File: config.mk
export PLATFORM = ihp-sg13g2
export DESIGN_NAME = prime_search_ctrl_flat
export DESIGN_NICKNAME = d
export VERILOG_FILES = /design/src/rtl/prime_pkg.sv /design/src/rtl/prime_search_ctrl_if.sv /design/src/rtl/phi_mult.sv /design/src/rtl/prime_search_ctrl.sv /design/src/flat_wrapper.sv
export SDC_FILE = /design/constraint.sdc
export NUM_CORES = 2
export LEC_CHECK = 0
export BUFFER_PORTS_ARGS = -buffer_cell sg13g2_buf_2
export CAP_MARGIN = 5
export CORE_MARGIN = 20
export CORE_UTILIZATION = 55
export CTS_BUF_LIST = sg13g2_buf_4
export CTS_CLUSTER_SIZE = 6
export DETAILED_ROUTE_END_ITERATION = 7
export PLACE_DENSITY = 0.8
export SLEW_MARGIN = 20
export SYNTH_ARGS = -nofsm -noshare
export SYNTH_HDL_FRONTEND = slang
export SYNTH_SLANG_ARGS = --single-unit
export TNS_END_PERCENT = 10
File: constraint.sdc
create_clock -name clk -period 15.15 [get_ports clk]
set_input_delay 2.2725 -clock clk [delete_from_list [all_inputs] [get_ports clk]]
set_output_delay 2.2725 -clock clk [all_outputs]
set_load 0.005 [all_outputs]
File: src/rtl/prime_pkg.sv
// Shared types for the RSA prime search sequencer: FSM states, Fermat bases,
// candidate conditioning and a product type wide enough for any supported WIDTH.
package prime_pkg;
  localparam int MAX_W          = 128;
  localparam int BASE_A_DEFAULT = 2;
  localparam int BASE_B         = 3;

  typedef enum logic [3:0] {
    S_IDLE, S_FETCH, S_COND, S_TEST, S_WAIT, S_STORE, S_MUL, S_DONE, S_FAIL
  } state_t;

  typedef logic [2*MAX_W-1:0] prod_t;

  // Force the MSB (full-size key) and LSB (odd) of a w-bit random word.
  function automatic logic [MAX_W-1:0] cond_mask(input logic [MAX_W-1:0] v, input int unsigned w);
    return v | (MAX_W'(1) << (w - 1)) | MAX_W'(1);
  endfunction
endpackage

File: src/rtl/prime_search_ctrl_if.sv
// Random source and Fermat engine handshakes seen by the prime search sequencer.
interface prime_search_ctrl_if #(parameter int WIDTH = 64);
  logic [WIDTH-1:0] rng_value;
  logic             rng_step;
  logic             test_start;
  logic [WIDTH-1:0] test_n;
  logic [WIDTH-1:0] test_a;
  logic             test_done;
  logic             test_prime;

  modport master (output rng_step, test_start, test_n, test_a,
                  input  rng_value, test_done, test_prime);
  modport slave  (input  rng_step, test_start, test_n, test_a,
                  output rng_value, test_done, test_prime);
endinterface

File: src/rtl/phi_mult.sv
// Shift-add unsigned WIDTH x WIDTH multiplier; done pulses exactly WIDTH cycles
// after start, with prod valid in that cycle.
module phi_mult #(
  parameter int WIDTH = 64
) (
  input  logic               clk,
  input  logic               reset,
  input  logic               start,
  input  logic [WIDTH-1:0]   a,
  input  logic [WIDTH-1:0]   b,
  output logic               done,
  output logic [2*WIDTH-1:0] prod
);
  localparam int CW = $clog2(WIDTH + 1);

  logic [2*WIDTH-1:0] acc;
  logic [2*WIDTH-1:0] mcand;
  logic [WIDTH-1:0]   mplier;
  logic [CW-1:0]      cnt;

  always_ff @(posedge clk or posedge reset) begin
    if (reset) begin
      acc    <= '0;
      mcand  <= '0;
      mplier <= '0;
      cnt    <= '0;
      done   <= 1'b0;
    end else begin
      done <= 1'b0;
      if (start) begin
        acc    <= '0;
        mcand  <= {{WIDTH{1'b0}}, a};
        mplier <= b;
        cnt    <= CW'(WIDTH);
      end else if (cnt != '0) begin
        if (mplier[0]) acc <= acc + mcand;
        mcand  <= mcand << 1;
        mplier <= mplier >> 1;
        cnt    <= cnt - 1'b1;
        if (cnt == CW'(1)) done <= 1'b1;
      end
    end
  end

  assign prod = acc;
endmodule

File: src/rtl/prime_search_ctrl.sv
// Finds two distinct probable primes p, q via the shared Fermat engine and computes phi.
// Optional MULTI_BASE_EN: retest each base-A survivor with base 3 before accepting it.
module prime_search_ctrl
  import prime_pkg::*;
#(
  parameter int WIDTH     = 64,
  parameter int MAX_TRIES = 4096,
  parameter int BASE_A    = BASE_A_DEFAULT
) (
  input  logic                clk,
  input  logic                reset,
  input  logic                start,
  prime_search_ctrl_if.master bus,
  output logic                busy,
  output logic                done,
  output logic                fail,
  output logic [WIDTH-1:0]    p,
  output logic [WIDTH-1:0]    q,
  output logic [2*WIDTH-1:0]  phi
);
  localparam int CW = $clog2(MAX_TRIES + 1);
  localparam logic [CW-1:0] TRY_LIMIT = CW'(MAX_TRIES);

  state_t             state;
  logic [WIDTH-1:0]   cand;
  logic [CW-1:0]      tries;
  logic               target_q;
  logic               mul_start;
  logic               mul_done;
  logic [2*WIDTH-1:0] mul_prod;
  logic [WIDTH-1:0]   cand_c;
  logic [CW-1:0]      tries_inc;
`ifdef MULTI_BASE_EN
  logic               second_pass;
`endif

  assign cand_c    = WIDTH'(cond_mask(MAX_W'(bus.rng_value), WIDTH));
  assign tries_inc = tries + 1'b1;

  always_ff @(posedge clk or posedge reset) begin
    if (reset) begin
      state          <= S_IDLE;
      cand           <= '0;
      tries          <= '0;
      target_q       <= 1'b0;
      mul_start      <= 1'b0;
      busy           <= 1'b0;
      done           <= 1'b0;
      fail           <= 1'b0;
      p              <= '0;
      q              <= '0;
      phi            <= '0;
      bus.rng_step   <= 1'b0;
      bus.test_start <= 1'b0;
      bus.test_n     <= '0;
      bus.test_a     <= '0;
`ifdef MULTI_BASE_EN
      second_pass    <= 1'b0;
`endif
    end else begin
      bus.rng_step   <= 1'b0;
      bus.test_start <= 1'b0;
      mul_start      <= 1'b0;
      case (state)
        S_IDLE, S_DONE, S_FAIL: begin
          if (start) begin
            p            <= '0;
            q            <= '0;
            phi          <= '0;
            done         <= 1'b0;
            fail         <= 1'b0;
            tries        <= '0;
            target_q     <= 1'b0;
            busy         <= 1'b1;
            bus.rng_step <= 1'b1;
            state        <= S_FETCH;
          end
        end
        S_FETCH: state <= S_COND;
        S_COND: begin
          cand  <= cand_c;
          tries <= tries_inc;
          // A repeat of p is thrown away without spending engine time on it.
          if (target_q && cand_c == p) begin
            if (tries_inc >= TRY_LIMIT) begin
              fail  <= 1'b1;
              busy  <= 1'b0;
              state <= S_FAIL;
            end else begin
              bus.rng_step <= 1'b1;
              state        <= S_FETCH;
            end
          end else begin
            bus.test_n     <= cand_c;
            bus.test_a     <= WIDTH'(BASE_A);
            bus.test_start <= 1'b1;
`ifdef MULTI_BASE_EN
            second_pass    <= 1'b0;
`endif
            state          <= S_TEST;
          end
        end
        S_TEST: state <= S_WAIT;
        S_WAIT: begin
          if (bus.test_done) begin
            if (bus.test_prime) begin
`ifdef MULTI_BASE_EN
              if (!second_pass) begin
                second_pass    <= 1'b1;
                bus.test_a     <= WIDTH'(BASE_B);
                bus.test_start <= 1'b1;
                state          <= S_TEST;
              end else begin
                state <= S_STORE;
              end
`else
              state <= S_STORE;
`endif
            end else if (tries >= TRY_LIMIT) begin
              fail  <= 1'b1;
              busy  <= 1'b0;
              state <= S_FAIL;
            end else begin
              bus.rng_step <= 1'b1;
              state        <= S_FETCH;
            end
          end
        end
        S_STORE: begin
          if (!target_q) begin
            p            <= cand;
            tries        <= '0;
            target_q     <= 1'b1;
            bus.rng_step <= 1'b1;
            state        <= S_FETCH;
          end else begin
            q         <= cand;
            mul_start <= 1'b1;
            state     <= S_MUL;
          end
        end
        S_MUL: begin
          if (mul_done) begin
            phi   <= mul_prod;
            done  <= 1'b1;
            busy  <= 1'b0;
            state <= S_DONE;
          end
        end
        default: state <= S_IDLE;
      endcase
    end
  end

  phi_mult #(.WIDTH(WIDTH)) u_phi_mult (
    .clk   (clk),
    .reset (reset),
    .start (mul_start),
    .a     (p - 1'b1),
    .b     (q - 1'b1),
    .done  (mul_done),
    .prod  (mul_prod)
  );
endmodule
File: src/flat_wrapper.sv
// flat-port wrapper written by rule: the top's interface ports become plain ports
module prime_search_ctrl_flat import prime_pkg::*;
#(
  parameter int WIDTH     = 64,
  parameter int MAX_TRIES = 4096,
  parameter int BASE_A    = BASE_A_DEFAULT
)
  (clk, reset, start, busy, done, fail, p, q, phi, bus_rng_step, bus_test_start, bus_test_n, bus_test_a, bus_rng_value, bus_test_done, bus_test_prime);
  prime_search_ctrl_if #(.WIDTH(WIDTH)) bus_i ();
  input  logic clk;
  input  logic reset;
  input  logic start;
  output logic busy;
  output logic done;
  output logic fail;
  output logic [WIDTH-1:0] p;
  output logic [WIDTH-1:0] q;
  output logic [2*WIDTH-1:0] phi;
  output wire logic [$bits(bus_i.rng_step)-1:0] bus_rng_step;
  output wire logic [$bits(bus_i.test_start)-1:0] bus_test_start;
  output wire logic [$bits(bus_i.test_n)-1:0] bus_test_n;
  output wire logic [$bits(bus_i.test_a)-1:0] bus_test_a;
  input wire logic [$bits(bus_i.rng_value)-1:0] bus_rng_value;
  input wire logic [$bits(bus_i.test_done)-1:0] bus_test_done;
  input wire logic [$bits(bus_i.test_prime)-1:0] bus_test_prime;
  assign bus_rng_step = bus_i.rng_step;
  assign bus_test_start = bus_i.test_start;
  assign bus_test_n = bus_i.test_n;
  assign bus_test_a = bus_i.test_a;
  assign bus_i.rng_value = bus_rng_value;
  assign bus_i.test_done = bus_test_done;
  assign bus_i.test_prime = bus_test_prime;
  prime_search_ctrl #(.WIDTH(WIDTH), .MAX_TRIES(MAX_TRIES), .BASE_A(BASE_A)) u_core (.clk(clk), .reset(reset), .start(start), .bus(bus_i), .busy(busy), .done(done), .fail(fail), .p(p), .q(q), .phi(phi));
endmodule
**Word level (Yosys, flattened, before mapping)**

Index checks and enable logic that the tools add are counted.

- Flip-flop bits (word level): 737
- Input bits: 69
- Output and inout bits: 389
- Logic and storage cells: 130

- $add $sub $neg: 5
- Order comparisons: 2
- Equality and inequality tests: 19
- Mux-type cells: 62
- Bitwise gates (word level): 1
- Reduce and logical (&&, ||, !) cells: 21

Operators with widths:

| operator | count |
|---|---|
| 2-to-1 mux 128 bit | 7 |
| 2-to-1 mux 64 bit | 5 |
| one-hot mux 128 bit (2 select lines) | 1 |
| one-hot mux 64 bit (2 select lines) | 2 |
| adder 128 bit | 1 |
| subtractor 64 x 1 -> 64 bit, second input constant | 2 |
| equality test 64 bit | 1 |
| one-hot mux 13 bit (3 select lines) | 1 |
| 2-to-1 mux 1 bit | 28 |
| 2-to-1 mux 4 bit | 7 |
| one-hot mux 4 bit (7 select lines) | 1 |
| >= comparator 13 bit, second input constant | 2 |
| 2-to-1 mux 13 bit | 2 |
| equality test 4 x 3 -> 1 bit, second input constant | 4 |
| AND reduction 3 bit | 5 |
| 2-to-1 mux 7 bit | 2 |
| adder 13 x 1 -> 13 bit, second input constant | 1 |
| != test 2 bit, second input constant | 5 |
| equality test 4 x 2 -> 1 bit, second input constant | 2 |
| != test 2 x 1 -> 1 bit, second input constant | 4 |
| one-hot mux 1 bit (4 select lines) | 2 |
| AND reduction 8 bit | 1 |
| nonzero test 2 bit | 4 |
| equality test 7 x 1 -> 1 bit, second input constant | 1 |
| 15 further kinds | 19 |

**Depth between registers and ports, before layout**

- Word-level depth: 5
- Mapped depth: 24

**Cells and area by module**

A second synthesis with hierarchy kept.

- Cell total of the unflattened synthesis: 5193
- Area, all modules: 78405.9 um^2

By module, submodules not included:

| module | instances | cells an instance | area an instance (um^2) | seq. area each (um^2) |
|---|---|---|---|---|
| phi_mult | 1 | 3407 | 44720.4 | 16068.3 |
| prime_search_ctrl | 1 | 1786 | 33685.5 | 19791.5 |

**Least setup slack after synthesis**

Ideal clock, no wire load.

- Kind: input -> register
- Start: input bus_rng_value[34]
- End: register, netlist name u_core.bus.test_n[23]
- Setup time: 0.118 ns
- Arrival time: 3.664 ns
- Path slack: 11.368 ns
- Stages: 11
- Cells stage by stage: xnor2_1 nand4_1 nor4_1 nand4_1 nor4_1 and4_1 buf_1 nor2_1 buf_1 buf_1 mux2_1

- Word-level cells in the longest chain between the ends: 4

RTL lines:

| what | line | source |
|---|---|---|
| start: declaration | flat_wrapper.sv:23 | `input wire logic [$bits(bus_i.rng_value)-1:0] bus_rng_value;` |
| equality test 64 bit | prime_search_ctrl.sv:84 | `if (target_q && cand_c == p) begin` |
| logical AND 1 bit | prime_search_ctrl.sv:84 |  |
| NOT 1 bit (no source line) | -- |  |
| AND reduction 2 bit (no source line) | -- |  |

Every way passes these cells.
A chain may end at the register's enable or synchronous reset.

==> flow_metrics.env <==
export IMPL_setup_violations=0
export IMPL_port_buffers=392
export IMPL_crit_arrival_ns=4.68
export IMPL_r2r_end="u_core.u_phi_mult.prod[116]"
export IMPL_reg2reg_depth=17
export IMPL_cp_end_kind="asynchronous set/reset pin"
export IMPL_fmax_mhz=234.3
export IMPL_slowest_delay_ns=0.27
export IMPL_power_uw=7452
export IMPL_crit_cells=11
export IMPL_ctsHoldBuffers=0
export IMPL_dieArea_sq_um=172400
export IMPL_cts_sinks=732
export IMPL_crit_family="buffers and inverters"
export IMPL_drtIter0Drc=2115
export IMPL_grt_pass1_vias=34479
export IMPL_place_gp_congestion=0.5957
export IMPL_synth_top_area_frac=0.4632
export IMPL_tightest_slew_ns=1.045
export IMPL_path_class="input port to asynchronous set/reset pin"
export IMPL_path_cells="buf_2 -> inv_1 -> buf_1 -> buf_1 -> buf_1 -> buf_1 -> buf_1 -> buf_1 -> buf_1 -> buf_1 -> buf_1"
export IMPL_status="finished, violations left"
export IMPL_wl_metal4_mm=7.811
export IMPL_whs_ns=0.2856
export IMPL_yosys_area_top_type="dfrbpq_1"
export IMPL_core_area_sq_um=138900
export IMPL_hold_viol=0
export IMPL_drt_total_wl_mm=164.9
export IMPL_cts_setup_buffers=0
export IMPL_timing_critical_path_from="reset"
export IMPL_crit_top_cell="buf_1"
export IMPL_ys_types=36
export IMPL_place_hpwl_mm=132.9
export IMPL_yosys_top_cells_count="732 x dfrbpq_1, 633 x buf_1, 607 x o21ai_1"
export IMPL_violations="fanout limit"
export IMPL_critical_path_buf_inv_count=11
export IMPL_clkTransAtPathRegs_ns=0.05
export IMPL_hold_path_class="flip-flop to flip-flop"
export IMPL_synth_flop_cell="dfrbpq_1"
export IMPL_peakVddDrop_mv=4.053
export IMPL_io_pins=458
export IMPL_synth_area_leaders="dfrbpq_1 46%, o21ai_1 7.1%, xnor2_1 6.3%"
export IMPL_diodes=0
export IMPL_first_pass_iters=5
export IMPL_critPathCapture="u_core.phi[39]"
export IMPL_syn_area_sq_um=77430
export IMPL_synth_cells=5152
export IMPL_die_x_microns=415.2
export IMPL_period_needed_ns=4.269
export IMPL_clk_latency_ns=0.61
export IMPL_power_density_nw_per_um2=90.76
export IMPL_die_h_microns=415.2
export IMPL_nets=5596
export IMPL_antenna_found_initial=1
export IMPL_rsz0062_at_grt="no"
export IMPL_via_count=35679
export IMPL_yosysWarnings=1
export IMPL_cap_viol_max_count=0
export IMPL_cts_root_buffer="buf_4"
export IMPL_htree_levels=5
export IMPL_cp_max_fo=8
export IMPL_start_kind="input port"
export IMPL_grt_overflow=0
export IMPL_worst_ep_required_time_ns=15.57
export IMPL_reg2reg_slack_ns=10.95
export IMPL_synth_seq_cells=732
export IMPL_r2r_start="u_core.u_phi_mult.prod[1]"
export IMPL_wl_metal2_mm=80.59
export IMPL_wl_per_cell_microns=29.58
export IMPL_drc_errors=0
export IMPL_post_route_period_util=0.2818
export IMPL_avgSynthCellArea_sq_um=15.03
export IMPL_maxSlewHeadroom=0.5834
export IMPL_drive_gt1_frac=0.1082
export IMPL_cts_buffer_depth=4
export IMPL_fp_row_count=98
export IMPL_p_leak_uw=3.970
export IMPL_slew_violations=0
export IMPL_start_util=0.5575
export IMPL_grt_pass1_wl_mm=246.5
export IMPL_cts_tree="built"
export IMPL_worst_path_max_delay_cell="buf_1"
export IMPL_hold_depth=1
export IMPL_drv_fanout=1
export IMPL_cts_buffers=181
export IMPL_cts_resized=0
export IMPL_finalSetupTns_ns=0
export IMPL_finClkSkew_ns=0.03314
export IMPL_grt_max_degree=17
export IMPL_ant_nets=0
export IMPL_grtUsageTotal=0.1199
export IMPL_metal3_length_mm=76.31
export IMPL_synth_most_common_cell="dfrbpq_1"
export IMPL_avgViaCountPerCell=6.401
export IMPL_yosysSeqAreaShare=0.4632
export IMPL_syn_to_final_growth_pct=6.048
export IMPL_taps=0
## layout make-up
class                      instances  area [sq um]
tie                               63         457.2
clock buffer                     185          2685
fill                            7268         56760
inverter                         328          1785
timing repair buffer             864          6982
sequential                       732         35860
clock inverter                    45         274.0
multi-input combinational       3357         34070
## worst min path at each step
| stage | start | to | slack (ns) |
|---|---|---|---|
| floorplan | u_core.u_phi_mult.cnt[2] | u_core.u_phi_mult.done | 0.25 |
| global placement | u_core.tries[3] | u_core.tries[3] | 0.27 |
| detailed placement | u_core.u_phi_mult.mcand[64] | u_core.u_phi_mult.mcand[64] | 0.29 |
| CTS | u_core.u_phi_mult.cnt[2] | u_core.u_phi_mult.done | 0.29 |
| global route | u_core.u_phi_mult.cnt[2] | u_core.u_phi_mult.done | 0.29 |
| finish | u_core.u_phi_mult.cnt[2] | u_core.u_phi_mult.done | 0.29 |
## state kept, by name, indices dropped and copies added (netlist names)
name / count
u_core.p: 63
u_core.done: 1
u_core.bus.rng_step: 1
u_core.fail: 1
u_core.bus.test_start: 1
u_core.busy: 1
u_core.phi: 128
u_core.state: 4
u_core.target_q: 1
u_core.q: 63
u_core.u_phi_mult.mplier: 64
u_core.u_phi_mult.prod: 128
u_core.cand: 63
u_core.u_phi_mult.cnt: 7
u_core.mul_start: 1
u_core.u_phi_mult.done: 1
u_core.tries: 13
u_core.bus.test_n: 63
u_core.u_phi_mult.mcand: 128
## kinds of logic (layout without fill, tap and decap cells)
logic type             after synthesis  count (layout)  synth area share
buffers and inverters             1062            1422           0.09680
AND/OR/NAND/NOR                   1586            1586            0.1746
XOR/XNOR                           498             498           0.09337
flip-flops                         732             732            0.4632
multiplexers                        66              66           0.01547
AO/OA/AOI/OAI                     1207            1207            0.1565
other                                1              63        0.00009375
## power breakdown
| part | switching (uW) | internal, uW | total, uW |
|---|---|---|---|
| sequential | 489 | 3450 | 3940 |
| clock | 478 | 459 | 941 |
| combinational | 1470 | 1100 | 2570 |
| total | 2440 | 5010 | 7450 |
## metrics by stage
stage | std cells | area (sq um) | utilization | setup slack [ns]
floorplan | 5214 | 77880 | - | 0.4007
global placement | 5344 | 79150 | 0.5700 | 10.30
detailed placement | 5344 | 79150 | 0.5700 | 10.24
CTS | 5574 | 82110 | 0.5913 | 10.88
global route | 5574 | 82110 | 0.5913 | 10.66
finish | 5574 | 82110 | 0.5913 | 10.88
## per-layer routing
layer,track usage,vias up,share of wire
Metal1,-,18312,-
Metal2,0.2821,16201,0.49
Metal3,0.2014,1144,0.46
Metal4,0.003910,22,0.047
Metal5,0,-,0.00089
## layout by cell type, fill, tap and decap left out, drive strengths merged
cell / Yosys / layout
tielo: 1 / 63
o21ai: 607 / 607
and2: 80 / 80
or4: 8 / 8
nor2: 472 / 472
inv: 328 / 373
nor3: 98 / 98
nor4: 49 / 49
and3: 37 / 37
a21oi: 162 / 162
nand2b: 66 / 66
xor2: 160 / 160
a221oi: 54 / 54
nand3: 213 / 213
dfrbpq: 732 / 732
buf: 734 / 1049
a21o: 98 / 98
or2: 69 / 69
and4: 9 / 9
mux2: 66 / 66
nand4: 39 / 39
a22oi: 286 / 286
nor2b: 61 / 61
xnor2: 338 / 338
nand2: 350 / 350
or3: 21 / 21
nand3b: 14 / 14
Power figures use the tool's default switching activity.
